Note: the PDK is modified. The flow below ran on IHP SG13G2 with a modified .lib file, in which the cells' delays, pin capacitances and power were randomly rescaled. The results are therefore not those of the original IHP SG13G2. The other PDK files (.lef, .gds, wire RC) are unchanged.

$ cat src/rtl/neuron_output_stage.sv
`default_nettype none
// ============================================================================
//  Module   : neuron_output_stage
//  Purpose  : Final stage of a neuron datapath. Accumulates unsigned 4-lane
//             dot-product partial sums on top of a signed bias, then applies
//             optional ReLU, an arithmetic right shift and an 8-bit clamp.
//             Results are queued in a small output FIFO.
//  Ports    :
//    clk        - clock; all state updates on its rising edge
//    rst        - synchronous reset, active-high
//    in_valid   - in_data / in_last qualify a beat
//    in_data    - unsigned 16-bit partial sum from the MAC stage
//    in_last    - beat closes the current neuron group
//    in_ready   - stage can accept a beat
//    cfg_bias   - signed bias, loaded at group start only
//    cfg_shift  - requantize right-shift amount
//    cfg_relu   - 1: ReLU + unsigned 0..255 output, 0: signed -128..127
//    out_valid  - FIFO non-empty, out_data valid
//    out_data   - result at FIFO head
//    out_ready  - downstream consumes the head entry
//    sat_flag   - sticky accumulator/output saturation indicator
//    fifo_count - current FIFO occupancy
//  Revision : 1.0 - initial release
// ============================================================================
module neuron_output_stage #(
    parameter int ACC_W      = 20,
    parameter int FIFO_DEPTH = 4
) (
    input  logic                            clk,
    input  logic                            rst,
    input  logic                            in_valid,
    input  logic [15:0]                     in_data,
    input  logic                            in_last,
    output logic                            in_ready,
    input  logic [15:0]                     cfg_bias,
    input  logic [3:0]                      cfg_shift,
    input  logic                            cfg_relu,
    output logic                            out_valid,
    output logic [7:0]                      out_data,
    input  logic                            out_ready,
    output logic                            sat_flag,
    output logic [$clog2(FIFO_DEPTH):0]     fifo_count
);

    localparam int c_ptr_w = $clog2(FIFO_DEPTH);
    localparam int c_cnt_w = c_ptr_w + 1;

    localparam logic signed [ACC_W-1:0] c_acc_max = {1'b0, {(ACC_W-1){1'b1}}};
    localparam logic signed [ACC_W-1:0] c_u8_max  = ACC_W'(255);
    localparam logic signed [ACC_W-1:0] c_s8_max  = ACC_W'(127);
    localparam logic signed [ACC_W-1:0] c_s8_min  = ACC_W'(-128);

    // ------------------------------------------------------------------
    // Accumulator
    // ------------------------------------------------------------------
    logic signed [ACC_W-1:0] r_acc;
    logic                    r_first;

    logic                    w_accept;
    logic signed [ACC_W-1:0] w_base;
    logic        [ACC_W:0]   w_sum_wide;
    logic                    w_acc_ovf;
    logic signed [ACC_W-1:0] w_acc_next;

    assign w_accept = in_valid && in_ready;

    // A group start replaces the running sum with the sign-extended bias,
    // so a mid-group bias change never reaches the accumulator.
    assign w_base = r_first ? {{(ACC_W-16){cfg_bias[15]}}, cfg_bias} : r_acc;

    // One guard bit is enough: the addend is non-negative, so only the
    // positive limit can be crossed.
    assign w_sum_wide = {w_base[ACC_W-1], w_base} + {{(ACC_W-15){1'b0}}, in_data};
    assign w_acc_ovf  = (w_sum_wide[ACC_W:ACC_W-1] == 2'b01);
    assign w_acc_next = w_acc_ovf ? c_acc_max : $signed(w_sum_wide[ACC_W-1:0]);

    // ------------------------------------------------------------------
    // Stage s1: registered final sum plus the config sampled with in_last
    // ------------------------------------------------------------------
    logic signed [ACC_W-1:0] r_s1_sum;
    logic        [3:0]       r_s1_shift;
    logic                    r_s1_relu;
    logic                    r_s1_valid;

    logic signed [ACC_W-1:0] w_relu_val;
    logic signed [ACC_W-1:0] w_shifted;
    logic        [7:0]       w_result;
    logic                    w_clamped;

    assign w_relu_val = (r_s1_relu && r_s1_sum[ACC_W-1]) ? '0 : r_s1_sum;
    assign w_shifted  = w_relu_val >>> r_s1_shift;

    always_comb begin
        w_result  = w_shifted[7:0];
        w_clamped = 1'b0;
        if (r_s1_relu) begin
            // ReLU already removed negatives; only the upper bound applies.
            if (w_shifted > c_u8_max) begin
                w_result  = 8'hFF;
                w_clamped = 1'b1;
            end
        end else begin
            if (w_shifted > c_s8_max) begin
                w_result  = 8'h7F;
                w_clamped = 1'b1;
            end else if (w_shifted < c_s8_min) begin
                w_result  = 8'h80;
                w_clamped = 1'b1;
            end
        end
    end

    // ------------------------------------------------------------------
    // Output FIFO
    // ------------------------------------------------------------------
    logic [7:0]         r_mem [FIFO_DEPTH];
    logic [c_ptr_w-1:0] r_wr_ptr;
    logic [c_ptr_w-1:0] r_rd_ptr;
    logic [c_cnt_w-1:0] r_count;

    logic               w_push;
    logic               w_pop;
    logic [c_cnt_w:0]   w_occupancy;

    assign w_push = r_s1_valid;
    assign w_pop  = (r_count != '0) && out_ready;

    // Reserving a slot for the entry in s1 guarantees s1 never has to stall.
    assign w_occupancy = {1'b0, r_count} + {{c_cnt_w{1'b0}}, r_s1_valid};
    assign in_ready    = (w_occupancy < (c_cnt_w+1)'(FIFO_DEPTH));

    assign out_valid  = (r_count != '0);
    assign out_data   = out_valid ? r_mem[r_rd_ptr] : 8'd0;
    assign fifo_count = r_count;

    // ------------------------------------------------------------------
    // Control state
    // ------------------------------------------------------------------
    logic r_sat;
    assign sat_flag = r_sat;

    always_ff @(posedge clk) begin
        if (rst) begin
            r_acc      <= '0;
            r_first    <= 1'b1;
            r_s1_sum   <= '0;
            r_s1_shift <= '0;
            r_s1_relu  <= 1'b0;
            r_s1_valid <= 1'b0;
            r_wr_ptr   <= '0;
            r_rd_ptr   <= '0;
            r_count    <= '0;
            r_sat      <= 1'b0;
        end else begin
            // Accumulator and group tracking
            if (w_accept) begin
                r_acc   <= w_acc_next;
                r_first <= in_last;
            end

            // s1 holds a result for exactly one cycle
            r_s1_valid <= w_accept && in_last;
            if (w_accept && in_last) begin
                r_s1_sum   <= w_acc_next;
                r_s1_shift <= cfg_shift;
                r_s1_relu  <= cfg_relu;
            end

            // Sticky saturation
            if ((w_accept && w_acc_ovf) || (r_s1_valid && w_clamped)) begin
                r_sat <= 1'b1;
            end

            // FIFO pointers and occupancy
            if (w_push) begin
                r_wr_ptr <= r_wr_ptr + c_ptr_w'(1);
            end
            if (w_pop) begin
                r_rd_ptr <= r_rd_ptr + c_ptr_w'(1);
            end
            if (w_push && !w_pop) begin
                r_count <= r_count + c_cnt_w'(1);
            end else if (!w_push && w_pop) begin
                r_count <= r_count - c_cnt_w'(1);
            end
        end
    end

    // Storage needs no reset: every read is gated by a non-zero count.
    always_ff @(posedge clk) begin
        if (w_push) begin
            r_mem[r_wr_ptr] <= w_result;
        end
    end

endmodule
`default_nettype wire
$ cat config.mk
export PLATFORM = ihp-sg13g2
export DESIGN_NAME = neuron_output_stage
export DESIGN_NICKNAME = d
export VERILOG_FILES = /design/src/rtl/neuron_output_stage.sv
export SDC_FILE = /design/constraint.sdc
export NUM_CORES = 1
export LEC_CHECK = 0
export BUFFER_PORTS_ARGS = -buffer_cell sg13g2_buf_2
export CAP_MARGIN = 20
export CORE_MARGIN = 20
export CORE_UTILIZATION = 55
export DETAILED_ROUTE_END_ITERATION = 10
export GPL_TIMING_DRIVEN = 1
export HOLD_SLACK_MARGIN = 0.02
export LIB_FILES = /design/modified/sg13g2_stdcell_typ_1p20V_25C.lib
export PLACE_DENSITY_LB_ADDON = 0.15
export SLEW_MARGIN = 20
export SYNTH_ARGS = -nofsm -noshare
export SYNTH_HDL_FRONTEND = slang
export SYNTH_SLANG_ARGS = --single-unit
$ cat constraint.sdc
create_clock -name clk -period 4.2 [get_ports clk]
set_clock_uncertainty 0.1 [all_clocks]
set_input_delay 0.42 -clock clk [delete_from_list [all_inputs] [get_ports clk]]
set_output_delay 0.42 -clock clk [all_outputs]
set_load 0.05 [all_outputs]
$ cat ihp-sg13g2_excerpts/config.mk
# Excerpt of ihp-sg13g2/config.mk
# The design's config.mk overrides what is set with ?=.
export DONT_USE_CELLS += \
sg13g2_lgcp_1 \
sg13g2_sighold \
sg13g2_slgcp_1 \
sg13g2_dfrbp_2
export IO_PLACER_V ?= Metal2
export IO_PLACER_H ?= Metal3
export CORE_MARGIN ?= 17.5
export PLACE_DENSITY ?= 0.65
export MIN_ROUTING_LAYER    ?= Metal2
export MAX_ROUTING_LAYER    ?= Metal5
$ cat ihp-sg13g2_excerpts/tech.lef
# Excerpt of ihp-sg13g2/lef/sg13g2_tech.lef
LAYER Metal2
  TYPE ROUTING ;
  DIRECTION VERTICAL ;
  PITCH 0.48 ;
  WIDTH 0.20 ;
END Metal2
LAYER Metal3
  TYPE ROUTING ;
  DIRECTION HORIZONTAL ;
  PITCH 0.42 ;
  WIDTH 0.20 ;
END Metal3
LAYER Metal4
  TYPE ROUTING ;
  DIRECTION VERTICAL ;
  PITCH 0.48 ;
  WIDTH 0.20 ;
END Metal4
LAYER Metal5
  TYPE ROUTING ;
  DIRECTION HORIZONTAL ;
  PITCH 0.42 ;
  WIDTH 0.20 ;
END Metal5
# Excerpt of ihp-sg13g2/lef/sg13g2_stdcell.lef
SITE CoreSite
  CLASS CORE ;
  SIZE 0.48 BY 3.78 ;
END CoreSite
$ cat ihp-sg13g2_excerpts/setRC.tcl
# Excerpt of ihp-sg13g2/setRC.tcl
# Resistance in kohm and capacitance in pF, per um of wire. Final timing uses extracted values instead.
set_layer_rc -layer Metal2 -resistance 2.53519E-03 -capacitance 1.69121E-04
set_layer_rc -layer Metal3 -resistance 1.54329E-03 -capacitance 1.82832E-04
set_layer_rc -layer Metal4 -resistance 6.31424E-04 -capacitance 1.66454E-04
set_layer_rc -layer Metal5 -resistance 6.84051E-04 -capacitance 8.57431E-05
set_wire_rc -signal -resistance 2.07259E-03 -capacitance 1.73072E-04
set_wire_rc -clock -resistance 2.48603E-03 -capacitance 1.44812E-04
$ cat ihp-sg13g2_excerpts/modified/cells.lib
/* modified .lib: these are not the original PDK's values */
/* Excerpt of the modified library that the flow read. Cells: for some kinds of gate, the type with
   the most instances after synthesis (run 1). It also covers part of the worst setup path after
   synthesis (run 1). Some of that path's arcs have their delay table, with only the index points
   near the path's slews and loads. Where several tables fit an arc's edges, the slowest sets its
   delay; tables that set no delay on this path are left out. The other tables are samples, cut to
   their first index points. Everything else is left out. */
/* /design/modified/sg13g2_stdcell_typ_1p20V_25C.lib (modified) */
library (sg13g2_stdcell_typ_1p20V_25C) {
  delay_model : table_lookup;
  capacitive_load_unit (1,pf);
  leakage_power_unit : "1pW";
  time_unit : "1ns";
  voltage_unit : "1V";
  nom_voltage : 1.2;
  power_lut_template (POWER_7x7ds1) {
    variable_1 : input_transition_time;
    variable_2 : total_output_net_capacitance;
  }
  lu_table_template (TIMING_DELAY_7x7ds1) {
    variable_1 : input_net_transition;
    variable_2 : total_output_net_capacitance;
  }
  power_lut_template (passive_POWER_7x1ds1) {
    variable_1 : input_transition_time;
  }
  cell (sg13g2_a21o_1) {
    area : 12.7008;
    pin (X) {
      direction : "output";
      function : "((A1*A2)+B1)";
      timing () {
        related_pin : "A2";
        timing_sense : positive_unate;
        timing_type : combinational;
        when : "!B1";
        cell_rise (TIMING_DELAY_7x7ds1) {
          index_1 ("0.0186, 0.0966, 0.174, 0.3294");
          index_2 ("0.001, 0.0234, 0.039");
          values ( \
            "0.121108, 0.222048, 0.284832", \
            "0.168613, 0.270158, 0.332938", \
            "0.203305, 0.306416, 0.3693", \
            "0.255641, 0.36157, 0.424445" \
          );
        }
      }
    }
    pin (A1) {
      direction : "input";
      capacitance : 0.00277193;
    }
    pin (A2) {
      direction : "input";
      capacitance : 0.00286349;
    }
    pin (B1) {
      direction : "input";
      capacitance : 0.00268426;
    }
  }
  cell (sg13g2_a21oi_1) {
    area : 9.072;
    cell_leakage_power : 76.6996;
    pin (Y) {
      direction : "output";
      function : "!((A1*A2)+B1)";
    }
    pin (A1) {
      direction : "input";
      capacitance : 0.0030742;
    }
    pin (A2) {
      direction : "input";
      capacitance : 0.00311048;
    }
    pin (B1) {
      direction : "input";
      capacitance : 0.00293586;
    }
  }
  cell (sg13g2_a221oi_1) {
    area : 14.5152;
    pin (Y) {
      direction : "output";
      function : "!((A1*A2)+(B1*B2)+C1)";
      timing () {
        related_pin : "A2";
        timing_sense : negative_unate;
        timing_type : combinational;
        when : "(A1 * B1 * !B2 * !C1)";
        cell_rise (TIMING_DELAY_7x7ds1) {
          index_1 ("0.0186, 0.0966, 0.174");
          index_2 ("0.001, 0.0234, 0.039");
          values ( \
            "0.169628, 0.455139, 0.651378", \
            "0.21291, 0.500218, 0.696753", \
            "0.242313, 0.533707, 0.730556" \
          );
        }
      }
    }
    pin (A1) {
      direction : "input";
      capacitance : 0.00302588;
    }
    pin (A2) {
      direction : "input";
      capacitance : 0.00306252;
    }
    pin (B1) {
      direction : "input";
      capacitance : 0.00298302;
    }
    pin (B2) {
      direction : "input";
      capacitance : 0.003081;
    }
    pin (C1) {
      direction : "input";
      capacitance : 0.00291302;
    }
  }
  cell (sg13g2_and2_1) {
    area : 9.072;
    cell_leakage_power : 93.5748;
    pin (X) {
      direction : "output";
      function : "(A*B)";
      timing () {
        related_pin : "A";
        timing_sense : positive_unate;
        timing_type : combinational;
        cell_rise (TIMING_DELAY_7x7ds1) {
          index_1 ("0.0186, 0.0966, 0.174");
          index_2 ("0.001, 0.0234");
          values ( \
            "0.102761, 0.209377", \
            "0.152655, 0.26078", \
            "0.185397, 0.294802" \
          );
        }
      }
    }
    pin (A) {
      direction : "input";
      capacitance : 0.00213575;
    }
    pin (B) {
      direction : "input";
      capacitance : 0.00213034;
    }
  }
  cell (sg13g2_buf_1) {
    area : 7.2576;
    cell_leakage_power : 48.5395;
    pin (X) {
      direction : "output";
      function : "A";
      timing () {
        related_pin : "A";
        timing_sense : positive_unate;
        timing_type : combinational;
        cell_rise (TIMING_DELAY_7x7ds1) {
          index_1 ("0.0186, 0.0966, 0.174");
          index_2 ("0.001, 0.0234");
          values ( \
            "0.057653, 0.133765", \
            "0.0962502, 0.173104", \
            "0.120394, 0.198104" \
          );
        }
      }
    }
    pin (A) {
      direction : "input";
      capacitance : 0.00178808;
    }
  }
  cell (sg13g2_dfrbpq_1) {
    area : 48.9888;
    cell_leakage_power : 204.206;
    pin (Q) {
      direction : "output";
      function : "IQ";
      timing () {
        related_pin : "CLK";
        timing_sense : non_unate;
        timing_type : rising_edge;
        cell_rise (TIMING_DELAY_7x7ds1) {
          index_1 ("0.0186, 0.0966, 0.174");
          index_2 ("0.001, 0.0234");
          values ( \
            "0.15006, 0.212694", \
            "0.186128, 0.249314", \
            "0.21077, 0.27384" \
          );
        }
      }
    }
    pin (CLK) {
      direction : "input";
      capacitance : 0.00279738;
      internal_power () {
        rise_power (passive_POWER_7x1ds1) {
          index_1 ("0.0186, 0.0966");
          values ( \
            "0.015576, 0.0150313" \
          );
        }
      }
    }
    pin (D) {
      direction : "input";
      capacitance : 0.00143382;
    }
    pin (RESET_B) {
      direction : "input";
      capacitance : 0.00513753;
    }
    ff (IQ,IQN) {
      clear : "RESET_B'";
      clocked_on : "CLK";
      next_state : "D";
    }
  }
  cell (sg13g2_inv_1) {
    area : 5.4432;
    cell_leakage_power : 40.322;
    pin (Y) {
      direction : "output";
      function : "!(A)";
      timing () {
        related_pin : "A";
        timing_sense : negative_unate;
        timing_type : combinational;
        cell_rise (TIMING_DELAY_7x7ds1) {
          index_1 ("0.0186, 0.0966");
          index_2 ("0.001, 0.0234");
          values ( \
            "0.0207703, 0.0857459", \
            "0.0402317, 0.128653" \
          );
        }
      }
    }
    pin (A) {
      direction : "input";
      capacitance : 0.00295347;
    }
  }
  cell (sg13g2_mux2_1) {
    area : 18.144;
    cell_leakage_power : 182.291;
    pin (X) {
      direction : "output";
      function : "(!S*A0)+(S*A1)";
      timing () {
        related_pin : "A0";
        timing_sense : positive_unate;
        timing_type : combinational;
        cell_rise (TIMING_DELAY_7x7ds1) {
          index_1 ("0.0186, 0.0966");
          index_2 ("0.001, 0.0234");
          values ( \
            "0.110423, 0.209128", \
            "0.16006, 0.25923" \
          );
        }
      }
    }
    pin (A0) {
      direction : "input";
      capacitance : 0.00219663;
    }
    pin (A1) {
      direction : "input";
      capacitance : 0.00227884;
    }
    pin (S) {
      direction : "input";
      capacitance : 0.00398974;
    }
  }
  cell (sg13g2_nand2_1) {
    area : 7.2576;
    cell_leakage_power : 62.5591;
    pin (Y) {
      direction : "output";
      function : "!(A*B)";
      internal_power () {
        related_pin : "B";
        rise_power (POWER_7x7ds1) {
          index_1 ("0.0186, 0.0966");
          index_2 ("0.001, 0.0234, 0.039");
          values ( \
            "0.00170715, 0.00183627, 0.00181467", \
            "0.00157364, 0.00171714, 0.00172169" \
          );
        }
      }
    }
    pin (A) {
      direction : "input";
      capacitance : 0.00300137;
    }
    pin (B) {
      direction : "input";
      capacitance : 0.00309724;
    }
  }
  cell (sg13g2_nand3b_1) {
    area : 12.7008;
    pin (Y) {
      direction : "output";
      function : "!(!A_N*B*C)";
      timing () {
        related_pin : "A_N";
        timing_sense : positive_unate;
        timing_type : combinational;
        cell_fall (TIMING_DELAY_7x7ds1) {
          index_1 ("0.0966, 0.174");
          index_2 ("0.001, 0.0234");
          values ( \
            "0.187414, 0.427408", \
            "0.22121, 0.461333" \
          );
        }
      }
    }
    pin (A_N) {
      direction : "input";
      capacitance : 0.00231146;
    }
    pin (B) {
      direction : "input";
      capacitance : 0.00309201;
    }
    pin (C) {
      direction : "input";
      capacitance : 0.00310943;
    }
  }
  cell (sg13g2_nor2_1) {
    area : 7.2576;
    cell_leakage_power : 31.5109;
    pin (Y) {
      direction : "output";
      function : "!(A+B)";
    }
    pin (A) {
      direction : "input";
      capacitance : 0.00297987;
    }
    pin (B) {
      direction : "input";
      capacitance : 0.00286068;
    }
  }
  cell (sg13g2_nor2b_2) {
    area : 12.7008;
    pin (Y) {
      direction : "output";
      function : "!(A+!B_N)";
      timing () {
        related_pin : "A";
        timing_sense : negative_unate;
        timing_type : combinational;
        cell_fall (TIMING_DELAY_7x7ds1) {
          index_1 ("0.174, 0.3294");
          index_2 ("0.001, 0.0468");
          values ( \
            "0.076603, 0.24359", \
            "0.0958985, 0.324336" \
          );
        }
      }
    }
    pin (A) {
      direction : "input";
      capacitance : 0.00555822;
    }
    pin (B_N) {
      direction : "input";
      capacitance : 0.00262686;
    }
  }
  cell (sg13g2_o21ai_1) {
    area : 9.072;
    cell_leakage_power : 94.98;
    pin (Y) {
      direction : "output";
      function : "!((A1+A2)*B1)";
      timing () {
        related_pin : "A1";
        timing_sense : negative_unate;
        timing_type : combinational;
        cell_rise (TIMING_DELAY_7x7ds1) {
          index_1 ("0.0186, 0.0966, 0.174");
          index_2 ("0.001, 0.0234, 0.039");
          values ( \
            "0.0989254, 0.330968, 0.489856", \
            "0.141115, 0.378927, 0.538235", \
            "0.168548, 0.419972, 0.579863" \
          );
        }
      }
      internal_power () {
        related_pin : "B1";
        rise_power (POWER_7x7ds1) {
          index_1 ("0.0186, 0.0966");
          index_2 ("0.001, 0.0234, 0.039");
          values ( \
            "0.00184697, 0.00240706, 0.00239875", \
            "0.00167971, 0.00214965, 0.00219215" \
          );
        }
      }
    }
    pin (A1) {
      direction : "input";
      capacitance : 0.00357384;
    }
    pin (A2) {
      direction : "input";
      capacitance : 0.00354104;
    }
    pin (B1) {
      direction : "input";
      capacitance : 0.00340221;
    }
  }
  cell (sg13g2_or2_1) {
    area : 9.072;
    cell_leakage_power : 80.4265;
    pin (X) {
      direction : "output";
      function : "(A+B)";
      timing () {
        related_pin : "A";
        timing_sense : positive_unate;
        timing_type : combinational;
        cell_rise (TIMING_DELAY_7x7ds1) {
          index_1 ("0.0186, 0.0966, 0.174");
          index_2 ("0.001, 0.0234");
          values ( \
            "0.064258, 0.139469", \
            "0.106625, 0.182432", \
            "0.133947, 0.210745" \
          );
        }
      }
    }
    pin (A) {
      direction : "input";
      capacitance : 0.00175281;
    }
    pin (B) {
      direction : "input";
      capacitance : 0.00163096;
    }
  }
  cell (sg13g2_tiehi) {
    area : 7.2576;
    cell_leakage_power : 25.5491;
    pin (L_HI) {
      direction : "output";
      function : "1";
    }
  }
  cell (sg13g2_xnor2_1) {
    area : 14.5152;
    cell_leakage_power : 75.9591;
    pin (Y) {
      direction : "output";
      function : "!(A^B)";
      timing () {
        related_pin : "A";
        timing_sense : non_unate;
        timing_type : combinational;
        cell_rise (TIMING_DELAY_7x7ds1) {
          index_1 ("0.0186, 0.0966, 0.174");
          index_2 ("0.001, 0.0234, 0.039");
          values ( \
            "0.0516763, 0.177094, 0.26253", \
            "0.0778409, 0.207654, 0.293435", \
            "0.0940948, 0.234049, 0.320571" \
          );
        }
      }
    }
    pin (A) {
      direction : "input";
      capacitance : 0.00550935;
    }
    pin (B) {
      direction : "input";
      capacitance : 0.00498654;
    }
  }
}
(results with the modified .lib)
# Yosys cells after proc, flatten, opt, wreduce, memory -nomap -nowiden
# Memories as Yosys holds them, arrays and structs flattened. A register that Yosys moved wholly into a read port is not among the register bits.
# Cells that the tools add are included.
[word_totals]
ff_bits = 55
latchBits = 0
ram_bits = 32
mem_bits_ro = 0
output_inout_bits = 14
n_memories = 1
[mem_list]
columns = ["name", "words", "word_bits", "read_ports", "rd_ports_with_merged_regs", "wr", "line", "rtl"]
rows = [
  ["r_mem", 4, 8, 1, 1, 1, "116", "logic [7:0] r_mem [FIFO_DEPTH];"],
]
[classes]
n_addsub = 6
mul = 0
div_mod_pow = 0
n_lt_le_gt_ge = 4
eq_ne = 1
shift = 1
muxes = 18
bitwise = 0
n_reduce_logical = 13
[ops]
columns = ["operator", "count"]
rows = [
  ["20-bit 2-to-1 mux", 3],
  ["8-bit 2-to-1 mux", 5],
  ["20-bit by 17-bit adder with 21-bit output", 1],
  ["20-bit by 8-bit > comparator with 1-bit output, second input constant", 1],
  ["20-bit by 9-bit > comparator with 1-bit output, second input constant", 1],
  ["20-bit by 8-bit less-than comparator with 1-bit output, second input constant", 1],
  ["20-bit by 4-bit >>> shifter with 20-bit output", 1],
  ["1-bit logical AND", 8],
  ["1-bit 2-to-1 mux", 6],
  ["3-bit 2-to-1 mux", 2],
  ["2-bit by 1-bit adder with 2-bit output, second input constant", 2],
  ["3-bit by 1-bit adder with 4-bit output", 1],
  ["4-bit by 3-bit less-than comparator with 1-bit output, second input constant", 1],
  ["2-bit 2-to-1 mux", 2],
  ["3-bit by 1-bit adder with 3-bit output, second input constant", 1],
  ["3-bit nonzero test", 1],
  ["3-bit by 1-bit subtractor with 3-bit output, second input constant", 1],
  ["2-bit by 1-bit equality test with 1-bit output, second input constant", 1],
  ["1-bit zero test", 2],
  ["2-bit nonzero test", 1],
  ["1-bit logical OR", 1],
]

# Longest topological paths before layout
# Gate-level depths: netlist (run 1).
[logic_depth]
depth_word = 9
depth_mapped = 13
ltp_nobuf = 9

# Least setup slack after synthesis (run 1)
# OpenSTA, ideal clock, no wires.
[synth_timing]
path_kind = "input to register"
start = "input port in_data[3]"
end = "register r_sat, in the netlist sat_flag"
arrival_ns = 2.447
required_time_ns = 3.971
setup_slack_ns = 1.524
stages = 12
path_buffers = 3
cell_sequence = "buf_1 > a21o_1 > mux2_1 > a221oi_1 > nand3b_1 > buf_2 > a221oi_1 > nor2b_2 > nor3_2 > buf_2 > a21oi_1 > a21oi_1"
[synth_between]
elab_chain_len = 4
[synth_lines]
columns = ["item", "line", "rtl"]
rows = [
  ["start, declared", "32", "input logic [15:0] in_data,"],
  ["20-bit by 17-bit adder with 21-bit output", "73", "assign w_sum_wide = {w_base[ACC_W-1], w_base} + {{(ACC_W-15){1'b0}}, in_data};"],
  ["2-bit by 1-bit equality test with 1-bit output", "74", "assign w_acc_ovf = (w_sum_wide[ACC_W:ACC_W-1] == 2'b01);"],
  ["1-bit logical AND", "170", "if ((w_accept && w_acc_ovf) || (r_s1_valid && w_clamped)) begin"],
  ["1-bit logical OR", "170", ""],
  ["end signal, assigned", "153", "r_sat <= 1'b0;"],
  ["end signal, assigned", "171", "r_sat <= 1'b1;"],
  ["end, declared", "139", "logic r_sat;"],
]
# Every way passes these cells.
# A chain may end at the register's enable or synchronous reset.

# Worst setup path after layout (run 1)
[layout_timing]
start = "register r_first"
end = "register r_s1_sum[5]"
[layout_between]
elab_chain_len = 4
[layout_lines]
columns = ["item", "line", "rtl"]
rows = [
  ["start, declared", "57", "logic r_first;"],
  ["start signal, assigned", "158", "r_first <= in_last;"],
  ["20-bit 2-to-1 mux *", "69", "assign w_base = r_first ? {{(ACC_W-16){cfg_bias[15]}}, cfg_bias} : r_acc;"],
  ["20-bit by 17-bit adder with 21-bit output *", "73", ""],
  ["2-bit by 1-bit equality test with 1-bit output", "74", ""],
  ["20-bit 2-to-1 mux *", "75", "assign w_acc_next = w_acc_ovf ? c_acc_max : $signed(w_sum_wide[ACC_W-1:0]);"],
  ["end signal, assigned", "164", "r_s1_sum <= w_acc_next;"],
  ["end, declared", "80", "logic signed [ACC_W-1:0] r_s1_sum;"],
]
# Mark *: on every way between the ends. The rest lies on a longest branch, timed or not.

# Use of the excerpt's cells after synthesis (run 1)
[synth_cells_by_type]
columns = ["lib_cell", "count", "total_area_um2"]
rows = [
  ["o21ai_1", 101, 916.3],
  ["nand2_1", 98, 711.2],
  ["dfrbpq_1", 89, 4360.0],
  ["a21oi_1", 61, 553.4],
  ["nor2_1", 48, 348.4],
  ["buf_1", 46, 333.8],
  ["mux2_1", 39, 707.6],
  ["inv_1", 23, 125.2],
  ["and2_1", 21, 190.5],
  ["xnor2_1", 19, 275.8],
  ["a21o_1", 10, 127.0],
  ["a221oi_1", 9, 130.6],
  ["or2_1", 7, 63.5],
  ["nand3b_1", 3, 38.1],
  ["nor2b_2", 1, 12.7],
  ["tiehi", 1, 7.3],
  ["other types (23)", 154, 2194.9],
  ["all cells", 730, 11096.4],
]

# Cell delays on the worst setup path before layout (run 1)
# OpenSTA, ideal clock, no wires.
[synth_launch]
path_kind = "input to register"
port_arrival_ns = 0.4200
[synth_path_arcs]
columns = ["lib_cell", "arc", "edge_in_out", "in_slew_ns", "load_cap_pF", "cell_delay_ns", "out_arrival_ns"]
rows = [
  ["buf_1", "A->X", "rise->rise", 0.0000, 0.0206, 0.1147, 0.5347],
  ["a21o_1", "A2->X", "rise->rise", 0.1069, 0.0022, 0.1788, 0.7136],
  ["mux2_1", "A0->X", "rise->rise", 0.0382, 0.0030, 0.1316, 0.8452],
  ["a221oi_1", "B1->Y", "rise->fall", 0.0462, 0.0074, 0.1217, 0.9669],
  ["nand3b_1", "A_N->Y", "fall->fall", 0.1318, 0.0020, 0.2139, 1.1808],
  ["buf_2", "A->X", "fall->fall", 0.1062, 0.0152, 0.1389, 1.3197],
  ["a221oi_1", "A2->Y", "fall->rise", 0.0450, 0.0081, 0.2746, 1.5943],
  ["nor2b_2", "A->Y", "rise->fall", 0.2528, 0.0110, 0.1297, 1.7241],
  ["nor3_2", "A->Y", "fall->rise", 0.0973, 0.0188, 0.2724, 1.9964],
  ["buf_2", "A->X", "rise->rise", 0.2568, 0.0308, 0.2147, 2.2111],
  ["a21oi_1", "A2->Y", "rise->fall", 0.0912, 0.0031, 0.1144, 2.3255],
  ["a21oi_1", "A2->Y", "fall->rise", 0.0937, 0.0014, 0.1210, 2.4465],
]
[synth_path_end]
arrival_ns = 2.4465
required_time_ns = 3.9706
setup_slack_ns = 1.5240

(results with the modified .lib)
==> results.toml, run 1 <==
[grt]
grt_pass1_vias = 5361
grt_max_degree = 17
grt_first_pass_wirelength_mm = 33.08
grtUsageTotal_pct = 8.374
antenna_found_initial = 0
grt-ovfl-total = 0

[timing]
fmax_ghz = 0.2749
fin_ws_ns = 0.5618
post-route-period-util_pct = 86.62
finalHoldViolations = 0
fin_crit_ns = 3.638
slew_headroom_pct = 73.72
whs_ns = 0.1933
final.setup.tns_ns = 0
tightest_slew_ns = 0.6589
drv_fanout = 1
rsz0062_at_grt = "no"
setup_violations = 0
final_max_slew_viol_count = 0

[die]
rows = 36
dieArea_sq_um = 33140
tap_cells = 0
core_sq_um = 19270
pin_count = 56
fp.dieW_um = 182.0
start_util_pct = 57.59
die_y_um = 182.0

[placement]
portBuffers = 55
dp_hpwl_mm = 16.44
place_ws_ns = 0.5631
gp_congestion = 0.5218

[routing]
wl_per_cell_um = 23.15
drtIter0Drc = 404
drt_first_pass_iters = 4
routed_wl_mm = 20.35
via_per_inst = 6.195
antenna_left = 0
dr_total_vias = 5445
route.detailed.drc = 0

[cts]
h-tree-depth = 4
clk_transition_reported_paths_ns = 0.03
numCtsBuffers = 17
insertion_delay_ns = 0.32
holdBufCountCts = 0
cts_setup_buffers = 0
root_buffer = "buf_8"
postCtsResizedCells = 0
cts.sinks = 89
cts_tree = "done"
max-clock-path-buffers = 2

[hold_path]
hold_depth = 2
min_to = "sat_flag"
min-delay-path-class = "in2reg"
worstHoldStart = "rst"

[worst_setup_path]
critPathArrivalTime_ns = 3.71
r2r_setup_slack_ns = 0.56
rr_endpoint = "r_s1_sum[5]"
reg2reg_from = "r_first"
endpoint_kind = "flop"
crit_path_start_kind = "flop"
required_ns = 4.27
setup.worst_path.class = "reg2reg"
crit_start = "r_first"
path_max_fanout = 8
reg2reg_depth = 13

[power]
total_power_mw = 3.051
leakage_nw = 227.7
p_per_area_nw_per_um2 = 239.7
peakVddDrop_uv = 3631

[final_layout]
drive_above_1_share_pct = 9.556
final_core_util_pct = 66.05
antenna_cells = 0
fin_nets = 916
area_delta_synth_final_pct = 14.68

[synth]
syn_area_per_cell_sq_um = 15.20
ys_seq_area_share_pct = 39.29
synth_ff_type = "dfrbpq_1"
syn_inst = 730
syn_area_sq_um = 11100
synth_seq_cells = 89
ys_types = 39
ys_warn_count = 1

[status]
violations = "max-fanout violations"
status = "finished with violations"

[run]
maxCapViolations = 0
[state kept, by name, summed over array words and instances (netlist names), named ones only]
name	count
r_mem	32
r_acc	20
r_s1_sum	20
r_s1_shift	4
fifo_count	3
r_rd_ptr	2
r_wr_ptr	2
r_first	1
r_s1_relu	1
r_s1_valid	1
sat_flag	1
[metal layers]
metal,routed length (um),global-route usage (%),share of wire [%]
Metal4,781,0.06736,3.8
Metal2,11180,22.20,55
Metal3,8380,12.38,41
Metal5,8,0,0.039
[layout make-up]
cell class | instances | area (sq um)
sequential | 89 | 4360
fill | 959 | 6543
timing repair buffer | 102 | 840.1
multi-input combinational | 552 | 5968
clock inverter | 7 | 38.10
clock buffer | 17 | 749.3
tie | 89 | 645.9
inverter | 23 | 125.2
[power by group]
group	internal (mW)	switching [mW]	total, mW
combinational	0.200	0.254	0.455
sequential	1.81	0.0456	1.86
clock	0.490	0.249	0.739
[critical path, stage by stage, from the launching register on]
cell      delay (ns)
dfrbpq_1        0.20
buf_1           0.21
mux2_2          0.27
nand2_1         0.24
a21oi_1         0.18
nand3b_1        0.44
a221oi_1        0.48
nor2b_2         0.17
nor3_2          0.25
buf_1           0.21
buf_1           0.18
buf_1           0.22
nor2_1          0.17
o21ai_1         0.17
[through the flow]
step / std cells / area (sq um)
2_1_floorplan: 818 / 11740
3_3_place_gp: 855 / 11940
3_5_place_dp: 855 / 11940
4_1_cts: 879 / 12730
5_1_grt: 879 / 12730
6_report: 879 / 12730
[how the worst max path moves through the flow]
stage | end | depth (start not counted)
finish | r_s1_sum[5] | 13
CTS | r_s1_sum[5] | 13
floorplan | sat_flag | 12
global route | r_s1_sum[5] | 13
global placement | r_s1_sum[3] | 13
detailed placement | r_s1_sum[5] | 13
[synthesized netlist by cell type (3+ instances only)]
| cell type | instances | share of area, % |
|---|---|---|
| and2_1 | 21 | 1.7 |
| buf_4 | 4 | 0.52 |
| nor2_1 | 48 | 3.1 |
| buf_2 | 9 | 0.74 |
| a21o_1 | 10 | 1.1 |
| a21oi_2 | 3 | 0.39 |
| buf_8 | 5 | 1.1 |
| and3_1 | 4 | 0.46 |
| dfrbpq_1 | 89 | 39 |
| a21oi_1 | 61 | 5.0 |
| mux4_1 | 17 | 5.8 |
| a221oi_1 | 9 | 1.2 |
| nand4_1 | 5 | 0.49 |
| inv_1 | 23 | 1.1 |
| a22oi_1 | 13 | 1.3 |
| nor3_1 | 18 | 1.5 |
| xnor2_1 | 19 | 2.5 |
| mux2_1 | 39 | 6.4 |
| nor2b_1 | 17 | 1.4 |
| nand3b_1 | 3 | 0.34 |
| buf_1 | 46 | 3.0 |
| o21ai_1 | 101 | 8.3 |
| xor2_1 | 8 | 1.0 |
| nand2_1 | 98 | 6.4 |
| or2_1 | 7 | 0.57 |
| nand2b_1 | 12 | 0.98 |
| nand3_1 | 23 | 1.9 |
[cells in the final DEF, fill, tap and decap left out, types with 3 or more instances in the layout]
cell type / count
a21o_1: 10
a21oi_1: 61
a21oi_2: 3
a221oi_1: 9
a22oi_1: 13
and2_1: 21
and3_1: 4
buf_1: 47
buf_16: 16
buf_2: 55
dfrbpq_1: 89
inv_1: 30
mux2_1: 39
mux4_1: 17
nand2_1: 98
nand2b_1: 12
nand3_1: 23
nand3b_1: 3
nand4_1: 5
nor2_1: 48
nor2b_1: 17
nor3_1: 18
o21ai_1: 101
or2_1: 7
tiehi: 89
xnor2_1: 19
xor2_1: 8
[cells by family after synthesis]
kind of cell,count (synthesis),synth area share (%)
and+or+nand+nor,270,20.44
AOI/OAI and AO/OA,197,17.23
buffers and inverters,88,6.868
muxes,58,12.57
DFF,89,39.29
other,1,0.06541
xor gates and xnor gates,27,3.532
Power figures use the tool's default switching activity.
==> run 2: changes to the inputs <==
--- a/config.mk
+++ b/config.mk
@@ -5,11 +5,11 @@
 export SDC_FILE = /design/constraint.sdc
 export NUM_CORES = 1
 export LEC_CHECK = 0
-export BUFFER_PORTS_ARGS = -buffer_cell sg13g2_buf_2
 export CAP_MARGIN = 20
 export CORE_MARGIN = 20
 export CORE_UTILIZATION = 55
 export DETAILED_ROUTE_END_ITERATION = 10
+export DONT_BUFFER_PORTS = 1
 export GPL_TIMING_DRIVEN = 1
 export HOLD_SLACK_MARGIN = 0.02
 export LIB_FILES = /design/modified/sg13g2_stdcell_typ_1p20V_25C.lib
(results with the modified .lib)
==> run 2 against run 1 <==
  * The run still ends with max-fanout violations unresolved
  * Register-to-register slack hardly changed
  * Wire length is 0.97% lower
  * First-iteration DRC count is 34% lower
  * Combinational power is 7.3% lower
  * Sequential share of layout area is 1.4 points higher
  * Total power is 0.94% lower
  * Critical path depth is 3 lower
==> results.toml, run 2 (synthesized netlist as in run 1, its figures left out) <==
[status]
status = "finished with violations"
violations = "max-fanout violations"

[die]
pin_count = 56
core_sq_um = 19270
die_y_um = 182.0
tap_cells = 0
dieArea_sq_um = 33140
start_util_pct = 57.59
fp.dieW_um = 182.0
rows = 36

[grt]
grt_first_pass_wirelength_mm = 32.44
use_metal4_pct = 0.1347
use_metal2_pct = 21.54
metal3_usage_pct = 12.55
grt-ovfl-total = 0
top_usage_layer = "Metal2"
grt_max_degree = 17
grt_pass1_vias = 5181
antenna_found_initial = 0
grtUsageTotal_pct = 8.292

[worst_setup_path]
endpoint_kind = "flop"
max_stage_delay_ns = 0.76
cp_top_family = "compound AO/OA/AOI/OAI gates"
critPathArrivalTime_ns = 3.71
crit_buf_inv = 1
crit_chain = "buf_1, mux2_1, a21o_1, a221oi_1, nand3b_1, a221oi_1, a21o_1, a21oi_1, nor3_1, a21oi_1"
crit_path_start_kind = "flop"
required_ns = 4.27
critPathSlowestCell = "a221oi_1"
path_max_fanout = 6
setup.worst_path.class = "reg2reg"

[cts]
clk_transition_reported_paths_ns = 0.03
postCtsResizedCells = 0
insertion_delay_ns = 0.32
cts.sinks = 89
h-tree-depth = 4
root_buffer = "buf_8"
cts_setup_buffers = 0
cts_tree = "done"
holdBufCountCts = 0
max-clock-path-buffers = 2
numCtsBuffers = 17

[final_layout]
layout_common_cells = "o21ai_1 (101), nand2_1 (98), dfrbpq_1 (89), tiehi (89), a21oi_1 (61)"
final_cell_area_sq_um = 12220
fin_nets = 860
area_delta_synth_final_pct = 10.12
largestRegisters = "r_mem x32, r_acc x20, r_s1_sum x20"
nFillCells = 982
antenna_cells = 0
drive_above_1_share_pct = 3.524
top_register = "r_mem"
mostFrequentLayoutCell = "o21ai_1"
largest_reg_flops = 32

[timing]
tightest_slew_ns = 0.6947
final.setup.tns_ns = 0
fmax_ghz = 0.2747
setup_violations = 0
post-route-period-util_pct = 86.67
drv_fanout = 1
finalHoldViolations = 0
fin_crit_ns = 3.640
slew_headroom_pct = 72.29
rsz0062_at_grt = "no"
final_max_slew_viol_count = 0
whs_ns = 0.07165

[routing]
drt_first_pass_iters = 4
drtIter0Drc = 265
route.detailed.drc = 0
wl_per_cell_um = 24.48
via_per_inst = 6.241
wl_metal2_mm = 10.92
dr_total_vias = 5136
dr_wl_metal3_mm = 8.464
antenna_left = 0
dr_wl_metal4_um = 756
routed_wl_mm = 20.15

[power]
switchingPower_mw = 0.5339
p_per_area_nw_per_um2 = 247.3
p_int_mw = 2.488
total_power_mw = 3.022
combPwrFrac_pct = 14.0
p_sw_share_pct = 17.67
leakage_nw = 238.7
peakVddDrop_uv = 4113
power_frac_clock_pct = 24.5
pwr-share-seq_pct = 61.6

[placement]
gp_congestion = 0.5155
portBuffers = 0
place_area_sq_um = 11430
dp_hpwl_mm = 16.43

[hold_path]
min-delay-path-class = "in2reg"

[run]
maxCapViolations = 0
[run 2: cell count changes in the layout (fill, tap and decap cells not counted), sizes merged]
cell and delta:
buf -56
[run 2: layout make-up]
class	instances	area, sq um	area share [%]
clock inverter	7	38.10	0.3118
inverter	23	125.2	1.025
sequential	89	4360	35.68
clock buffer	17	749.3	6.132
timing repair buffer	46	333.9	2.732
multi-input combinational	552	5968	48.83
tie	89	645.9	5.286
[run 2: power by group through the flow]
stage / logic, mW / clock network [mW] / registers, mW
floorplan: 0.367 / 0 / 1.85
global placement: 0.407 / 0 / 1.88
detailed placement: 0.419 / 0 / 1.88
CTS: 0.421 / 0.755 / 1.86
global route: 0.467 / 0.784 / 1.87
finish: 0.422 / 0.739 / 1.86
[run 2: layer usage]
layer / up-vias / share of wire [%]
Metal2: 2280 / 54
Metal5: - / 0.020
Metal4: 2 / 3.8
Metal3: 146 / 42
Metal1: 2708 / -
[run 2: stage by stage]
stage,std cells,util [%],setup WS (ns)
2_1_floorplan,818,-,1.524
6_report,823,63.42,0.5598
3_5_place_dp,799,59.33,0.6192
3_3_place_gp,799,59.33,0.7764
5_1_grt,823,63.42,0.2208
4_1_cts,823,63.42,0.5804
[run 2: path summary, 6_finish.rpt]
path / cells past startpoint / startpoint / to / slack, ns
worst max-delay path: 10 / r_first / r_acc[15] / 0.56
worst min register to register: 2 / r_mem[0][7] / r_mem[0][7] / 0.23
worst min-delay path: 1 / rst / r_wr_ptr[1] / 0.07
worst max register to register: 10 / r_first / r_acc[15] / 0.56
